**src/rtl/qr_feeder_pkg.sv**
```systemverilog
// Shared types and sizing for the QR core feeder.
// Row layout and FSM states used by qr_feeder and qr_row_buf.
package qr_feeder_pkg;

  localparam int DW      = 13;
  localparam int N_IN    = 9;
  localparam int N_OUT   = 8;
  localparam int TIMEOUT = 100;

  typedef enum logic [2:0] {
    S_IDLE,
    S_LOAD,
    S_FEED,
    S_COLLECT,
    S_DRAIN
  } state_t;

  typedef struct packed {
    logic                 last_end;
    logic signed [DW-1:0] a;
    logic signed [DW-1:0] b;
    logic signed [DW-1:0] c;
    logic signed [DW-1:0] d;
  } row_t;

endpackage

```
**src/rtl/qr_row_buf.sv**
```systemverilog
// Simple row store: one write port, one read port whose
// address is registered, so data follows the address by one edge.
module qr_row_buf #(
  parameter  int W     = 8,
  parameter  int DEPTH = 8,
  localparam int AW    = $clog2(DEPTH + 1)
) (
  input  logic          clk,
  input  logic          rst_n,
  input  logic          we_i,
  input  logic [AW-1:0] waddr_i,
  input  logic [W-1:0]  wdata_i,
  input  logic [AW-1:0] raddr_i,
  output logic [W-1:0]  rdata_o
);

  logic [W-1:0]  mem_q [1<<AW];
  logic [AW-1:0] raddr_q;

  always_ff @(posedge clk) begin
    if (we_i) mem_q[waddr_i] <= wdata_i;
  end

  always_ff @(posedge clk or negedge rst_n) begin
    if (!rst_n) raddr_q <= '0;
    else        raddr_q <= raddr_i;
  end

  assign rdata_o = mem_q[raddr_q];

endmodule

```
**src/rtl/qr_feeder.sv**
```systemverilog
// Buffers one matrix from the host, streams it into the QR core,
// captures the result rows and lets the host drain them.
module qr_feeder #(
  parameter int N_IN    = qr_feeder_pkg::N_IN,
  parameter int N_OUT   = qr_feeder_pkg::N_OUT,
  parameter int TIMEOUT = qr_feeder_pkg::TIMEOUT,
  parameter int DW      = qr_feeder_pkg::DW
) (
  input  logic                 clk,
  input  logic                 reset,
  input  logic                 ld_valid,
  output logic                 ld_ready,
  input  logic                 ld_last_end,
  input  logic signed [DW-1:0] ld_A,
  input  logic signed [DW-1:0] ld_B,
  input  logic signed [DW-1:0] ld_C,
  input  logic signed [DW-1:0] ld_D,
  output logic signed [DW-1:0] qr_A,
  output logic signed [DW-1:0] qr_B,
  output logic signed [DW-1:0] qr_C,
  output logic signed [DW-1:0] qr_D,
  output logic                 qr_last_end,
  input  logic                 qr_value,
  input  logic signed [DW-1:0] qr_out_A,
  input  logic signed [DW-1:0] qr_out_B,
  input  logic signed [DW-1:0] qr_out_C,
  input  logic signed [DW-1:0] qr_out_D,
  input  logic                 qr_valid,
  input  logic                 qr_finish,
  output logic                 rd_valid,
  input  logic                 rd_ready,
  output logic signed [DW-1:0] rd_A,
  output logic signed [DW-1:0] rd_B,
  output logic signed [DW-1:0] rd_C,
  output logic signed [DW-1:0] rd_D,
  output logic                 busy,
  output logic                 done,
  output logic                 err_timeout,
  output logic                 err_overflow
);

  import qr_feeder_pkg::*;

  localparam int IW = $clog2(N_IN + 1);
  localparam int OW = $clog2(N_OUT + 1);
  localparam int CW = $clog2(TIMEOUT + 1);
  localparam logic [IW-1:0] NI      = IW'(N_IN);
  localparam logic [IW-1:0] NI_LAST = IW'(N_IN - 1);
  localparam logic [OW-1:0] NO      = OW'(N_OUT);
  localparam logic [CW-1:0] TO      = CW'(TIMEOUT);

  state_t          state_q, state_d;
  logic [IW-1:0]   wr_idx_q, wr_idx_d;
  logic [IW-1:0]   rd_idx_q, rd_idx_d;
  logic [OW-1:0]   cap_q, cap_d;
  logic [OW-1:0]   rd_ptr_q, rd_ptr_d;
  logic [CW-1:0]   cnt_q, cnt_d;
  row_t            qr_q, qr_d;
  row_t            ld_row, in_row;
  logic [4*DW-1:0] out_row;
  logic            done_q, done_d;
  logic            err_to_q, err_to_d;
  logic            err_ov_q, err_ov_d;
  logic            active, ld_fire, feed_fire, cap_fire;

  assign ld_ready  = (state_q == S_IDLE) || (state_q == S_LOAD);
  assign ld_fire   = ld_valid && ld_ready;
  assign active    = (state_q == S_FEED) || (state_q == S_COLLECT);
  assign feed_fire = (state_q == S_FEED) && qr_value && (rd_idx_q < NI);
  assign cap_fire  = active && qr_valid && (cap_q < NO);
  assign ld_row    = {ld_last_end, ld_A, ld_B, ld_C, ld_D};

  qr_row_buf #(.W($bits(row_t)), .DEPTH(N_IN)) u_in_buf (
    .clk     (clk),
    .rst_n   (reset),
    .we_i    (ld_fire),
    .waddr_i (wr_idx_q),
    .wdata_i (ld_row),
    .raddr_i (rd_idx_d),
    .rdata_o (in_row)
  );

  qr_row_buf #(.W(4*DW), .DEPTH(N_OUT)) u_out_buf (
    .clk     (clk),
    .rst_n   (reset),
    .we_i    (cap_fire),
    .waddr_i (cap_q),
    .wdata_i ({qr_out_A, qr_out_B, qr_out_C, qr_out_D}),
    .raddr_i (rd_ptr_d),
    .rdata_o (out_row)
  );

  always_comb begin
    state_d  = state_q;
    wr_idx_d = wr_idx_q;
    rd_idx_d = rd_idx_q;
    cap_d    = cap_q;
    rd_ptr_d = rd_ptr_q;
    cnt_d    = cnt_q;
    done_d   = 1'b0;
    err_to_d = err_to_q;
    err_ov_d = err_ov_q;
    // A tagged last row stays on the core bus; anything else idles at zero.
    qr_d     = qr_q.last_end ? qr_q : '0;
    if (feed_fire) begin
      qr_d     = in_row;
      rd_idx_d = rd_idx_q + 1'b1;
    end
    if (cap_fire) cap_d = cap_q + 1'b1;
    if (active && qr_valid && (cap_q == NO)) err_ov_d = 1'b1;
    unique case (state_q)
      S_IDLE, S_LOAD: begin
        if (ld_fire) begin
          wr_idx_d = wr_idx_q + 1'b1;
          if (state_q == S_IDLE) begin
            err_to_d = 1'b0;
            err_ov_d = 1'b0;
            state_d  = S_LOAD;
          end
          if (wr_idx_q == NI_LAST) begin
            state_d  = S_FEED;
            rd_idx_d = '0;
            cnt_d    = '0;
          end
        end
      end
      S_FEED, S_COLLECT: begin
        cnt_d = cnt_q + 1'b1;
        if (feed_fire && (rd_idx_q == NI_LAST)) state_d = S_COLLECT;
        if (qr_finish) begin
          state_d = S_DRAIN;
        end else if (cnt_d == TO) begin
          err_to_d = 1'b1;
          state_d  = S_DRAIN;
        end
      end
      S_DRAIN: begin
        if (rd_ptr_q < cap_q) begin
          if (rd_ready) rd_ptr_d = rd_ptr_q + 1'b1;
        end else begin
          done_d   = 1'b1;
          wr_idx_d = '0;
          rd_idx_d = '0;
          cap_d    = '0;
          rd_ptr_d = '0;
          state_d  = S_IDLE;
        end
      end
      default: state_d = S_IDLE;
    endcase
  end

  always_ff @(posedge clk or negedge reset) begin
    if (!reset) begin
      state_q  <= S_IDLE;
      wr_idx_q <= '0;
      rd_idx_q <= '0;
      cap_q    <= '0;
      rd_ptr_q <= '0;
      cnt_q    <= '0;
      qr_q     <= '0;
      done_q   <= 1'b0;
      err_to_q <= 1'b0;
      err_ov_q <= 1'b0;
    end else begin
      state_q  <= state_d;
      wr_idx_q <= wr_idx_d;
      rd_idx_q <= rd_idx_d;
      cap_q    <= cap_d;
      rd_ptr_q <= rd_ptr_d;
      cnt_q    <= cnt_d;
      qr_q     <= qr_d;
      done_q   <= done_d;
      err_to_q <= err_to_d;
      err_ov_q <= err_ov_d;
    end
  end

  assign qr_A         = qr_q.a;
  assign qr_B         = qr_q.b;
  assign qr_C         = qr_q.c;
  assign qr_D         = qr_q.d;
  assign qr_last_end  = qr_q.last_end;
  assign rd_valid     = (state_q == S_DRAIN) && (rd_ptr_q < cap_q);
  assign rd_A         = out_row[4*DW-1 -: DW];
  assign rd_B         = out_row[3*DW-1 -: DW];
  assign rd_C         = out_row[2*DW-1 -: DW];
  assign rd_D         = out_row[DW-1 -: DW];
  assign busy         = (state_q != S_IDLE);
  assign done         = done_q;
  assign err_timeout  = err_to_q;
  assign err_overflow = err_ov_q;

endmodule

```
**config.mk**
```make
export PLATFORM = asap7
export DESIGN_NAME = qr_feeder
export DESIGN_NICKNAME = d
export VERILOG_FILES = /design/src/rtl/qr_feeder_pkg.sv /design/src/rtl/qr_row_buf.sv /design/src/rtl/qr_feeder.sv
export SDC_FILE = /design/constraint.sdc
export NUM_CORES = 1
export LEC_CHECK = 0
export BUFFER_PORTS_ARGS = -buffer_cell BUFx2_ASAP7_75t_R
export CAP_MARGIN = 20
export CORE_MARGIN = 1
export CORE_UTILIZATION = 35
export CORNER = TC
export CTS_CLUSTER_SIZE = 24
export DETAILED_ROUTE_END_ITERATION = 8
export PLACE_DENSITY_LB_ADDON = 0.12
export SLEW_MARGIN = 20
export SYNTH_ARGS = -nofsm -noshare
export SYNTH_HDL_FRONTEND = slang
export SYNTH_SLANG_ARGS = --single-unit
```
**constraint.sdc**
```tcl
# times in ps, capacitances in fF
create_clock -name clk -period 690 [get_ports clk]
set_clock_uncertainty 10 [all_clocks]
set_input_delay 0 -clock clk [delete_from_list [all_inputs] [get_ports clk]]
set_output_delay 0 -clock clk [all_outputs]
set_load 2 [all_outputs]
```
# Yosys cells after proc, flatten, opt, wreduce, memory -nomap -nowiden
# Memory sizes are Yosys's and may differ from the RTL's.
# Index checks and enable logic that the tools add are counted.
# totals
ff_bits	82
ramBits	1680
inputBits	112
output_inout_bits	111
elab_cells	104
mem_count	2
# memory_table
memory	words	word_bits	read_ports	rd_ports_with_merged_regs	wr	line_no	rtl
u_in_buf.mem_q	16	53	1	0	1	qr_row_buf.sv:17	logic [W-1:0] mem_q [1<<AW];
u_out_buf.mem_q	16	52	1	0	1	qr_row_buf.sv:17	
# op_classes
n_addsub	5
order_cmp	3
eq_ne	18
n_mux	41
reduce_logical	21
# ops
op	n
2-to-1 mux 53 bit	2
2-to-1 mux 4 bit	11
2-to-1 mux 3 bit	7
adder 4 x 1 -> 4 bit (second input constant)	4
one-hot mux 4 bit (2 select lines)	2
2-to-1 mux 1 bit	14
2-to-1 mux 7 bit	2
!= test 2 bit (second input constant)	7
one-hot mux 7 bit (2 select lines)	1
equality test 4 bit (second input constant)	3
one-hot mux 3 bit (3 select lines)	1
logical AND 1 bit	8
less-than comparator 4 bit (second input constant)	2
adder 7 x 1 -> 7 bit (second input constant)	1
equality test 7 bit (second input constant)	1
equality test 3 x 2 -> 1 bit (second input constant)	2
AND reduction 3 bit	2
AND reduction 5 bit	1
less-than comparator 4 bit	1
!= test 4 bit (second input constant)	1
AND reduction 4 bit	1
nonzero test 2 bit	2
OR reduction 2 bit	2
equality test 3 x 1 -> 1 bit (second input constant)	1
other kinds (8)	9

# Logic depth before layout (Yosys ltp)
# Gate-level depths: netlist of the first run.
# logic_depth
word_depth	8
depth_mapped	9
mapped_depth_nobuf	6

# Cells and area by module
# Synthesis of the first run repeated with hierarchy kept, for this count alone.
# hier_totals
hier_cells	9161
hier_area_um2	1181.432
# modules_own_cells
module	n_inst	cells_each	area_each_um2	seq_area_each_um2
qr_row_buf at u_in_buf	1	4417	569.349	248.793
qr_row_buf at u_out_buf	1	4336	551.780	244.128
qr_feeder	1	408	60.303	31.085

# Least setup slack after synthesis of the first run
# Ideal clock, no wire load.
# synth_timing
path_kind	register -> register
from	register state_q[2]
to	memory u_in_buf.mem_q[11][12] (netlist name)
setup_time_ps	17.5
arrival_time_ps	289.6
required_time_ps	662.5
setup_slack_ps	372.9
path_stages_with_launch	10
path_buffers	5
synth_period_minus_slack_ps	317.1
cell_sequence	DFFASRHQNx1 > AND3x1 > BUFx6f > AND3x1 > BUFx6f > AND3x1 > BUFx6f > BUFx12f > BUFx6f > AO21x2
# synth_via
elab_chain_len	5
word_cells_on_any_way	6
classes_between	1 x eq/ne; 2 x mux; 3 x reduce/logical
# synth_lines
element	line_no	rtl
start: declaration	qr_feeder.sv:52	state_t state_q, state_d;
start signal: assignment	qr_feeder.sv:166	state_q <= state_d;
equality test 3 x 1 -> 1 bit / zero test 3 bit (equally long branches)	qr_feeder.sv:66	assign ld_ready = (state_q == S_IDLE) || (state_q == S_LOAD);
logical OR 1 bit *	qr_feeder.sv:66	
logical AND 1 bit *	qr_feeder.sv:67	assign ld_fire = ld_valid && ld_ready;
2-to-1 mux 1 bit *	qr_row_buf.sv:21	if (we_i) mem_q[waddr_i] <= wdata_i;
2-to-1 mux 1 bit (not written as such) *	qr_row_buf.sv:21	
end: declaration	qr_row_buf.sv:17	
# Every way passes the cells marked *; elsewhere a longest branch is shown, timed or not.

# Worst setup path after layout of the first run
# layout_timing
from	register u_out_buf.raddr_q[1]
to	output port rd_C[11]
# layout_via
elab_chain_len	1
# layout_lines
element	line_no	rtl
start: declaration	qr_row_buf.sv:18	logic [AW-1:0] raddr_q;
start signal: assignment	qr_row_buf.sv:26	else raddr_q <= raddr_i;
memory (16 x 52 bit)	n/a	
end: declaration	qr_feeder.sv:34	output logic signed [DW-1:0] rd_C,
# Every way passes these cells.

==> impl_metrics.tcl, run 1 <==
set metrics [dict create \
    htree_levels 3 \
    die-height_um 48.0 \
    gp_congestion 0.533 \
    layout_commonest_cell "AO21x1" \
    period_needed_ps 541 \
    track_usage 0.0939 \
    async_flop_share 0.0723 \
    path_cells "INVx3 > BUFx6f > OA211x2 > OR3x1 > AND3x1 > BUFx2" \
    dp_hpwl_um 10300 \
    first_global_vias 46400 \
    wl_per_cell_um 2.68 \
    finalSetupTns_ps 0 \
    ys.flop_type "DFFHQNx1" \
    cts_buffers 68 \
    worst-path-buf-inv 3 \
    yosysTopAreaCell "DFFHQNx1" \
    rows 170 \
    critPathSlowestCell "DFFASRHQNx1" \
    clk_pin_slew_worst_paths_ps 19 \
    ir_drop_uv 3480 \
    drive_gt1_frac 0.299 \
    avgSynthCellArea_um2 0.129 \
    postRouteAntennaNets 0 \
    endpoint_kind "primary output" \
    cts_root_buf "BUFx16f" \
    dr_total_vias 51600 \
    grt_pass1_wl_um 27300 \
    initial_core_util 0.351 \
    min_path_type "in -> reg" \
    grtUsagem3 0.191 \
    crit_type "reg -> out" \
    yosysSeqAreaShare 0.455 \
    postSynthCellCount 5743 \
    insertion_delay_ps 97 \
    cts_tree "done" \
    crit_fanout 74 \
    design.core.area_um2 2110 \
    final.setup.worst_slack_ps 149 \
    ys_warn_count 3 \
    p_total_mw 9.24 \
    post_cts_resized 0 \
    dpl_cell_area_um2 745 \
    post-route-drc-count 0 \
    drtPass1Iterations 4 \
    hold_ws_ps 16.4 \
    worst_ep_required_time_ps 680 \
    place_ws_ps 211 \
    yosysUniqueCellTypes 38 \
    power_density_nw_per_um2 11000 \
    rsz0062_at_grt "no" \
    synth_top_cells_by_area "DFFHQNx1 (41%), AO21x1 (14%), NOR2x1 (12%)" \
    startpoint_type "register" \
    num-fill-cells 10400 \
    worst_ep_arrival_time_ps 531 \
    die-area_um2 2310 \
    ys_seq_elements 1134 \
    portBuffers 222 \
    fin_area_um2 838 \
    post-route-period-util 0.784 \
    ios 223 \
    drt_wl_total_um 18500 \
    final-hold-violation-count 0 \
    yosysTopAreaCellShare 0.413 \
    viasPerCell 7.45 \
    clk_path_buf_depth 3 \
    crit_path_max_incr_delay_ps 123 \
    setup_violations 0 \
    drtIter0Drc 1045 \
    max_slew_margin 0.213 \
    die_x_um 48.0 \
    max_freq_ghz 1.85 \
    grt_overflow 0 \
    syn_area_um2 742 \
    cap_viol_max_count 0 \
    n_antenna_cell 0 \
    grt.busiest_layer "M2" \
    syn_to_final_growth_pct 13.0 \
    nets 6557 \
    critical_path.top_delay_family "buffers and inverters" \
    run_status "finished, final reports clean" \
    postCtsSetupBuffers 0 \
    grt_start_max_net_pins 133 \
    finalMaxSlewViolations 0 \
    grt_util_m2 0.233 \
    p_leak_nw 745 \
    cts_sinks 1134 \
    use_m4 0.0181 \
    hold_buffers 740 \
    most-common-layout-cells "AO21x1 (1,207), DFFHQNx1 (1,052), NOR2x1 (1,003)" \
    tightest_slew_ps 252 \
]
[where the power goes]
part	switching (mW)	internal [mW]	total, mW
combinational	1.47	1.98	3.45
clock	0.718	1.12	1.84
sequential	0.568	3.39	3.96
total	2.76	6.48	9.24
[synthesized netlist by cell type (54+ instances only)]
master       count
AND2x2         225
INVx1          351
DFFHQNx1      1052
AOI21x1         59
OR2x2           68
BUFx3           54
BUFx2          433
NOR2x1        1003
OR3x1          127
AO21x1        1207
OA21x2          93
DFFASRHQNx1     82
NAND2x1        326
OA211x2        315
AND3x1          75
[final cells by class]
type / count / area [um^2] / area share
flip-flops and latches: 1134 / 338 / 0.403
clock inverters: 7 / 0.962 / 0.00115
tie cells: 82 / 3.59 / 0.00428
clock buffers: 113 / 35.0 / 0.0417
inverters: 352 / 15.5 / 0.0185
repair buffers: 1059 / 83.8 / 0.0999
well taps: 426 / 12.4 / 0.0148
multi-input cells: 3748 / 349 / 0.417
[worst min-delay path, cell delays in order]
cell and delay (ps):
BUFx2 15, BUFx2 18, BUFx2 18, BUFx2 17, BUFx2 17, BUFx2 25, AO21x1 24
[through the flow]
| step | util | std cells |
|---|---|---|
| detailed placement | 0.353 | 6053 |
| finish | 0.397 | 6921 |
| global placement | 0.353 | 6053 |
| floorplan | - | 5824 |
| CTS | 0.396 | 6913 |
| global route | 0.397 | 6921 |
[routing by layer]
layer,share of wire,wire length [um]
M7,0,0
M5,0.017,315
M2,0.45,8290
M3,0.48,8840
M4,0.059,1090
M6,0,0
[registers in the layout, indices dropped and copies added (netlist names), 3 cells and up]
name	flops
cap_q	4
cnt_q	7
qr_A	13
qr_B	13
qr_C	13
qr_D	13
state_q	3
u_in_buf.mem_q	636
u_in_buf.raddr_q	4
u_out_buf.mem_q	416
u_out_buf.raddr_q	4
wr_idx_q	4
[cells by family (layout without fill, tap and decap cells)]
logic type	Yosys count	in the layout	synth area share
AO/OA/AOI/OAI	1870	1870	0.247
XOR/XNOR	7	7	0.00151
buffers and inverters	860	1531	0.0739
flip-flops	1134	1134	0.455
other	1	82	0.0000589
AND/OR/NAND/NOR	1871	1871	0.222
[path summary, 6_finish.rpt]
kind,from,endpoint,slack [ps],cells past startpoint
min in group asynchronous,reset,qr_D[12]$_DFFE_PN0P_,22,8
max in group asynchronous,reset,cnt_q[4]$_DFFE_PN0P_,528,9
worst max-delay path,u_out_buf.raddr_q[1]$_DFFE_PN0P_,rd_C[11],149,6
worst min-delay path,qr_out_A[10],u_out_buf.mem_q[4][49]$_DFFE_PP_,16,7
worst max register to register,state_q[2]$_DFFE_PN0P_,u_in_buf.mem_q[1][38]$_DFFE_PP_,182,7
worst min register to register,err_overflow$_DFF_PN0_,err_overflow$_DFF_PN0_,54,1
(Power assumes the default switching activity.)
==> run 2: changes to the inputs <==
==> constraint.sdc (replaced) <==
# times in ps, capacitances in fF
create_clock -name clk -period 500 [get_ports clk]
set_clock_uncertainty 10 [all_clocks]
set_input_delay 0 -clock clk [delete_from_list [all_inputs] [get_ports clk]]
set_output_delay 0 -clock clk [all_outputs]
set_load 2 [all_outputs]
==> run 2 against run 1 <==
- the run now ends with slew limit, setup timing unresolved
- register-to-register slack worse by 170 ps
- die area stayed put
- clock power is 39% higher
- largest power group unchanged
==> impl_metrics.tcl, run 2 (synthesis results as in run 1) <==
set metrics [dict create \
    dp_cells 6072 \
    crit_path_max_incr_delay_ps 61 \
    endpoint_kind "primary output" \
    power_density_nw_per_um2 15200 \
    critical_path.top_delay_family "simple AND/OR/NAND/NOR gates" \
    startpoint_type "register" \
    ios 223 \
    design.core.area_um2 2110 \
    min_path_type "in -> reg" \
    worst_ep_arrival_time_ps 497 \
    syn_to_final_growth_pct 13.1 \
    nets 6559 \
    post-route-drc-count 0 \
    setup_violations 6 \
    track_usage 0.0938 \
    viasPerCell 7.51 \
    seq_area_um2 338 \
    rows 170 \
    multi_input_area_um2 349 \
    first_global_vias 45900 \
    initial_core_util 0.351 \
    cts_tree "done" \
    drt_wl_total_um 18600 \
    grt_start_max_net_pins 164 \
    cap_viol_max_count 0 \
    grt_pass1_wl_um 27300 \
    portBuffers 222 \
    largest_reg_flops 636 \
    period_needed_ps 507 \
    regMostFlops "u_in_buf.mem_q" \
    run_status "finished with violations" \
    crit_type "reg -> out" \
    layout_commonest_cell "AO21x1" \
    num-fill-cells 10400 \
    finalSetupTns_ps -13.8 \
    drive_gt1_frac 0.299 \
    n_antenna_cell 0 \
    drtPass1Iterations 4 \
    insertion_delay_ps 105 \
    critPathSlowestCell "DFFASRHQNx1" \
    max_freq_ghz 1.97 \
    die-area_um2 2310 \
    p_leak_nw 746 \
    ir_drop_uv 4570 \
    final-hold-violation-count 0 \
    clk_path_buf_depth 3 \
    post-route-period-util 1.01 \
    hold_ws_ps 4.57 \
    grt_overflow 0 \
    most-common-layout-cells "AO21x1 (1,207), DFFHQNx1 (1,052), NOR2x1 (1,003)" \
    path_cells "BUFx6f > BUFx10 > NAND2x1 > OA211x2 > OR3x1 > AND3x1 > BUFx2" \
    worst-path-buf-inv 3 \
    finalMaxSlewViolations 153 \
    postRouteAntennaNets 0 \
    reg_top3 "u_in_buf.mem_q: 636 flops, u_out_buf.mem_q: 416 flops" \
    htree_levels 3 \
    cts_root_buf "BUFx16f" \
    die-height_um 48.0 \
    cts_sinks 1134 \
    p_total_mw 12.8 \
    violations "slew limit, setup timing" \
    dr_total_vias 52000 \
    final.setup.worst_slack_ps -6.96 \
    fin_cells 6922 \
    crit_fanout 120 \
    worst_ep_required_time_ps 490 \
    max_slew_margin -0.369 \
    tightest_slew_ps 438 \
    clk_pin_slew_worst_paths_ps 22 \
    rsz0062_at_grt "no" \
    gp_congestion 0.539 \
    drtIter0Drc 1035 \
    cts_buffers 68 \
    post-route-util 0.397 \
    dp_hpwl_um 10500 \
    die_x_um 48.0 \
    wl_per_cell_um 2.69 \
]
==> run 2: changes by cell type in the layout (fill, tap and decap cells not counted), moves of 2 or more <==
| cell | delta |
|---|---|
| BUFx10 | +8 |
| BUFx8 | -2 |
| BUFx6f | +8 |
| BUFx16f | -2 |
| BUFx4f | +2 |
| BUFx2 | -14 |
| BUFx3 | +3 |
==> run 2: area by class of cell <==
type                            count  share of cell area
Clock buffer                      112              0.0425
Clock inverter                      7             0.00113
Inverter                          352              0.0185
Multi-Input combinational cell   3748               0.416
Sequential cell                  1134               0.403
Tap cell                          426              0.0148
Tie cell                           82             0.00427
Timing Repair Buffer             1061              0.0997
==> run 2: final timing paths <==
kind | slack, ps | depth (start not counted) | start | endpoint
worst max register to register | 13 | 6 | u_in_buf.raddr_q[0]$_DFF_PN0_ | qr_C[8]$_DFFE_PN0P_
max in group asynchronous | 360 | 9 | reset | qr_A[3]$_DFFE_PN0P_
min in group asynchronous | 29 | 9 | reset | qr_C[12]$_DFFE_PN0P_
worst min-delay path | 5 | 7 | qr_out_C[8] | u_out_buf.mem_q[1][21]$_DFFE_PP_
worst min register to register | 51 | 1 | err_overflow$_DFF_PN0_ | err_overflow$_DFF_PN0_
worst max-delay path | -7 | 7 | u_out_buf.raddr_q[0]$_DFFE_PN0P_ | rd_D[12]
==> run 2: timing repair <==
action                                  4_1_cts  5_1_grt
setup buffers                                 0        2
hold buffers                                728        1
endpoints found under the hold margin      1175        1
pin swaps                                     0        0
endpoints found under the setup margin        5       29
==> run 2: power breakdown <==
part / internal, mW / leakage [nW] / switching (mW) / total (mW)
sequential: 4.67 / 248 / 0.783 / 5.46
clock: 1.57 / 57.3 / 0.988 / 2.56
combinational: 2.74 / 441 / 2.03 / 4.77
total: 8.98 / 746 / 3.80 / 12.8
==> run 2: tightest hold or removal path, stage by stage <==
cell and delay [ps]:
BUFx2 15, BUFx2 17, BUFx2 17, BUFx2 18, BUFx2 18, BUFx2 25, AO21x1 24
==> run 2: metrics by stage <==
stage,instance area [um^2],setup slack [ps]
global route,839,17.2
CTS,839,3.76
detailed placement,749,108
finish,839,-6.96
floorplan,746,183
global placement,749,107
==> run 2: per-layer routing <==
metal,global-route usage,up-vias,wire length (um)
M1,-,20400,-
M2,0.240,29500,8450
M3,0.187,1880,8740
M4,0.0161,246,1070
M5,0.0143,2,343
M6,0,2,0
M7,0,-,0
==> run 3: changes to the inputs <==
--- a/config.mk
+++ b/config.mk
@@ -13,6 +13,7 @@
 export CTS_CLUSTER_SIZE = 24
 export DETAILED_ROUTE_END_ITERATION = 8
 export PLACE_DENSITY_LB_ADDON = 0.12
+export SETUP_SLACK_MARGIN = 15.0
 export SLEW_MARGIN = 20
 export SYNTH_ARGS = -nofsm -noshare
 export SYNTH_HDL_FRONTEND = slang
==> run 3 against run 2 <==
- the run still ends with slew limit, setup timing unresolved
- setup slack lost 0.41 ps
- global-route usage is essentially flat
- cell count is essentially flat
- count of clock-buffer cells in the layout is the same
- critical endpoint unchanged
==> impl_metrics.tcl, run 3 (synthesis results as in run 1) <==
set metrics [dict create \
    run_status "finished with violations" \
    violations "slew limit, setup timing" \
    regMostFlops "u_in_buf.mem_q" \
    dpl_cell_area_um2 749 \
    wl_per_cell_um 2.69 \
    ios 223 \
    rows 170 \
    power_density_nw_per_um2 15200 \
    gp_congestion 0.539 \
    finalMaxSlewViolations 162 \
    rsz0062_at_grt "no" \
    layout_commonest_cell "AO21x1" \
    dp_cells 6072 \
    min_path_type "in -> reg" \
    num-fill-cells 10400 \
    tightest_slew_ps 434 \
    post-route-util 0.397 \
    place_ws_ps 108 \
    p_total_mw 12.8 \
    clk_pin_slew_worst_paths_ps 22 \
    htree_levels 3 \
    worst_ep_required_time_ps 490 \
    dr_total_vias 52100 \
    largest_reg_flops 636 \
    final-hold-violation-count 0 \
    die-height_um 48.0 \
    p_int_mw 8.98 \
    portBuffers 222 \
    first_global_vias 45900 \
    initial_core_util 0.351 \
    die-area_um2 2310 \
    viasPerCell 7.52 \
    hold_ws_ps 7.23 \
    switching_share 0.297 \
    cts_root_buf "BUFx16f" \
    drtIter0Drc 1057 \
    endpoint_kind "primary output" \
    drive_gt1_frac 0.299 \
    track_usage 0.0938 \
    max_slew_margin -0.358 \
    die_x_um 48.0 \
    grt_pass1_wl_um 27300 \
    setup_violations 6 \
    worst_ep_arrival_time_ps 497 \
    max_freq_ghz 1.97 \
    period_needed_ps 507 \
    reg_top3 "u_in_buf.mem_q: 636 flops, u_out_buf.mem_q: 416 flops" \
    p_comb_frac 0.373 \
    post-route-drc-count 0 \
    dp_hpwl_um 10500 \
    ir_drop_uv 4560 \
    startpoint_type "register" \
    postRouteAntennaNets 0 \
    finalSetupTns_ps -21.8 \
    design.core.area_um2 2110 \
    drtPass1Iterations 4 \
    cts_tree "done" \
    syn_to_final_growth_pct 13.1 \
    final.setup.worst_slack_ps -7.38 \
    fin_cells 6923 \
    fin_area_um2 839 \
    clk_path_buf_depth 3 \
    drt_wl_total_um 18600 \
    crit_type "reg -> out" \
    post-route-period-util 1.01 \
    crit_fanout 120 \
    grt_overflow 0 \
    insertion_delay_ps 102 \
    power.share.sequential 0.427 \
    p_leak_nw 746 \
    most-common-layout-cells "AO21x1 (1,207), DFFHQNx1 (1,052), NOR2x1 (1,003)" \
    nets 6560 \
    n_antenna_cell 0 \
    power_frac_clock 0.201 \
    switching_power_mw 3.80 \
    grt_start_max_net_pins 164 \
    cts_sinks 1134 \
    cts_buffers 68 \
    cap_viol_max_count 0 \
]
run 3: changes by cell type in the layout (fill, tap and decap cells not counted):
cell,previous run,this run
INVx4,2,1
BUFx3,53,55
INVx5,1,2
BUFx6f,41,40
run 3: worst max-delay path, stage by stage, from the launching register on:
cell and delay, ps:
DFFASRHQNx1 60, BUFx6f 29, BUFx10 40, NAND2x1 55
OA211x2 35, OR3x1 19, AND3x1 31, BUFx2 26
run 3: final cells by class:
cell class	count	area, um^2	area share
clock inverter	7	0.948	0.00113
tie	82	3.59	0.00427
multi-input combinational	3748	349	0.416
clock buffer	112	35.7	0.0425
tap	426	12.4	0.0148
timing repair buffer	1062	83.7	0.0998
sequential	1134	338	0.403
inverter	352	15.6	0.0185
run 3: what timing repair did:
item                       in CTS  in global routing
hold endpoints to repair     1175                  1
setup buffers                   3                  0
hold buffers                  728                  1
setup endpoints to repair      30                  0
run 3: final timing paths:
check | startpoint | end | slack [ps] | depth (start not counted)
worst max register to register | u_in_buf.raddr_q[0]$_DFF_PN0_ | qr_C[8]$_DFFE_PN0P_ | 16 | 6
worst max-delay path | u_out_buf.raddr_q[0]$_DFFE_PN0P_ | rd_D[12] | -7 | 7
min in group asynchronous | reset | qr_C[12]$_DFFE_PN0P_ | 30 | 9
max in group asynchronous | reset | u_out_buf.raddr_q[2]$_DFFE_PN0P_ | 371 | 9
worst min register to register | err_overflow$_DFF_PN0_ | err_overflow$_DFF_PN0_ | 51 | 1
worst min-delay path | qr_out_C[8] | u_out_buf.mem_q[1][21]$_DFFE_PP_ | 7 | 7
run 3: power by group through the flow:
stage	Clock (mW)	Sequential, mW	Combinational (mW)
3_3_place_gp	0	5.55	4.55
6_report	2.56	5.46	4.77
3_5_place_dp	0	5.55	4.56
4_1_cts	2.60	5.46	4.77
2_1_floorplan	0	5.47	4.10
5_1_grt	2.67	5.52	5.01
run 3: per-layer routing:
layer / share of wire / wire length (um) / global-route usage
M7: 0 / 0 / 0
M6: 0.00075 / 14 / 0
M5: 0.019 / 345 / 0.0143
M4: 0.057 / 1070 / 0.0161
M3: 0.47 / 8740 / 0.187
M2: 0.45 / 8440 / 0.240
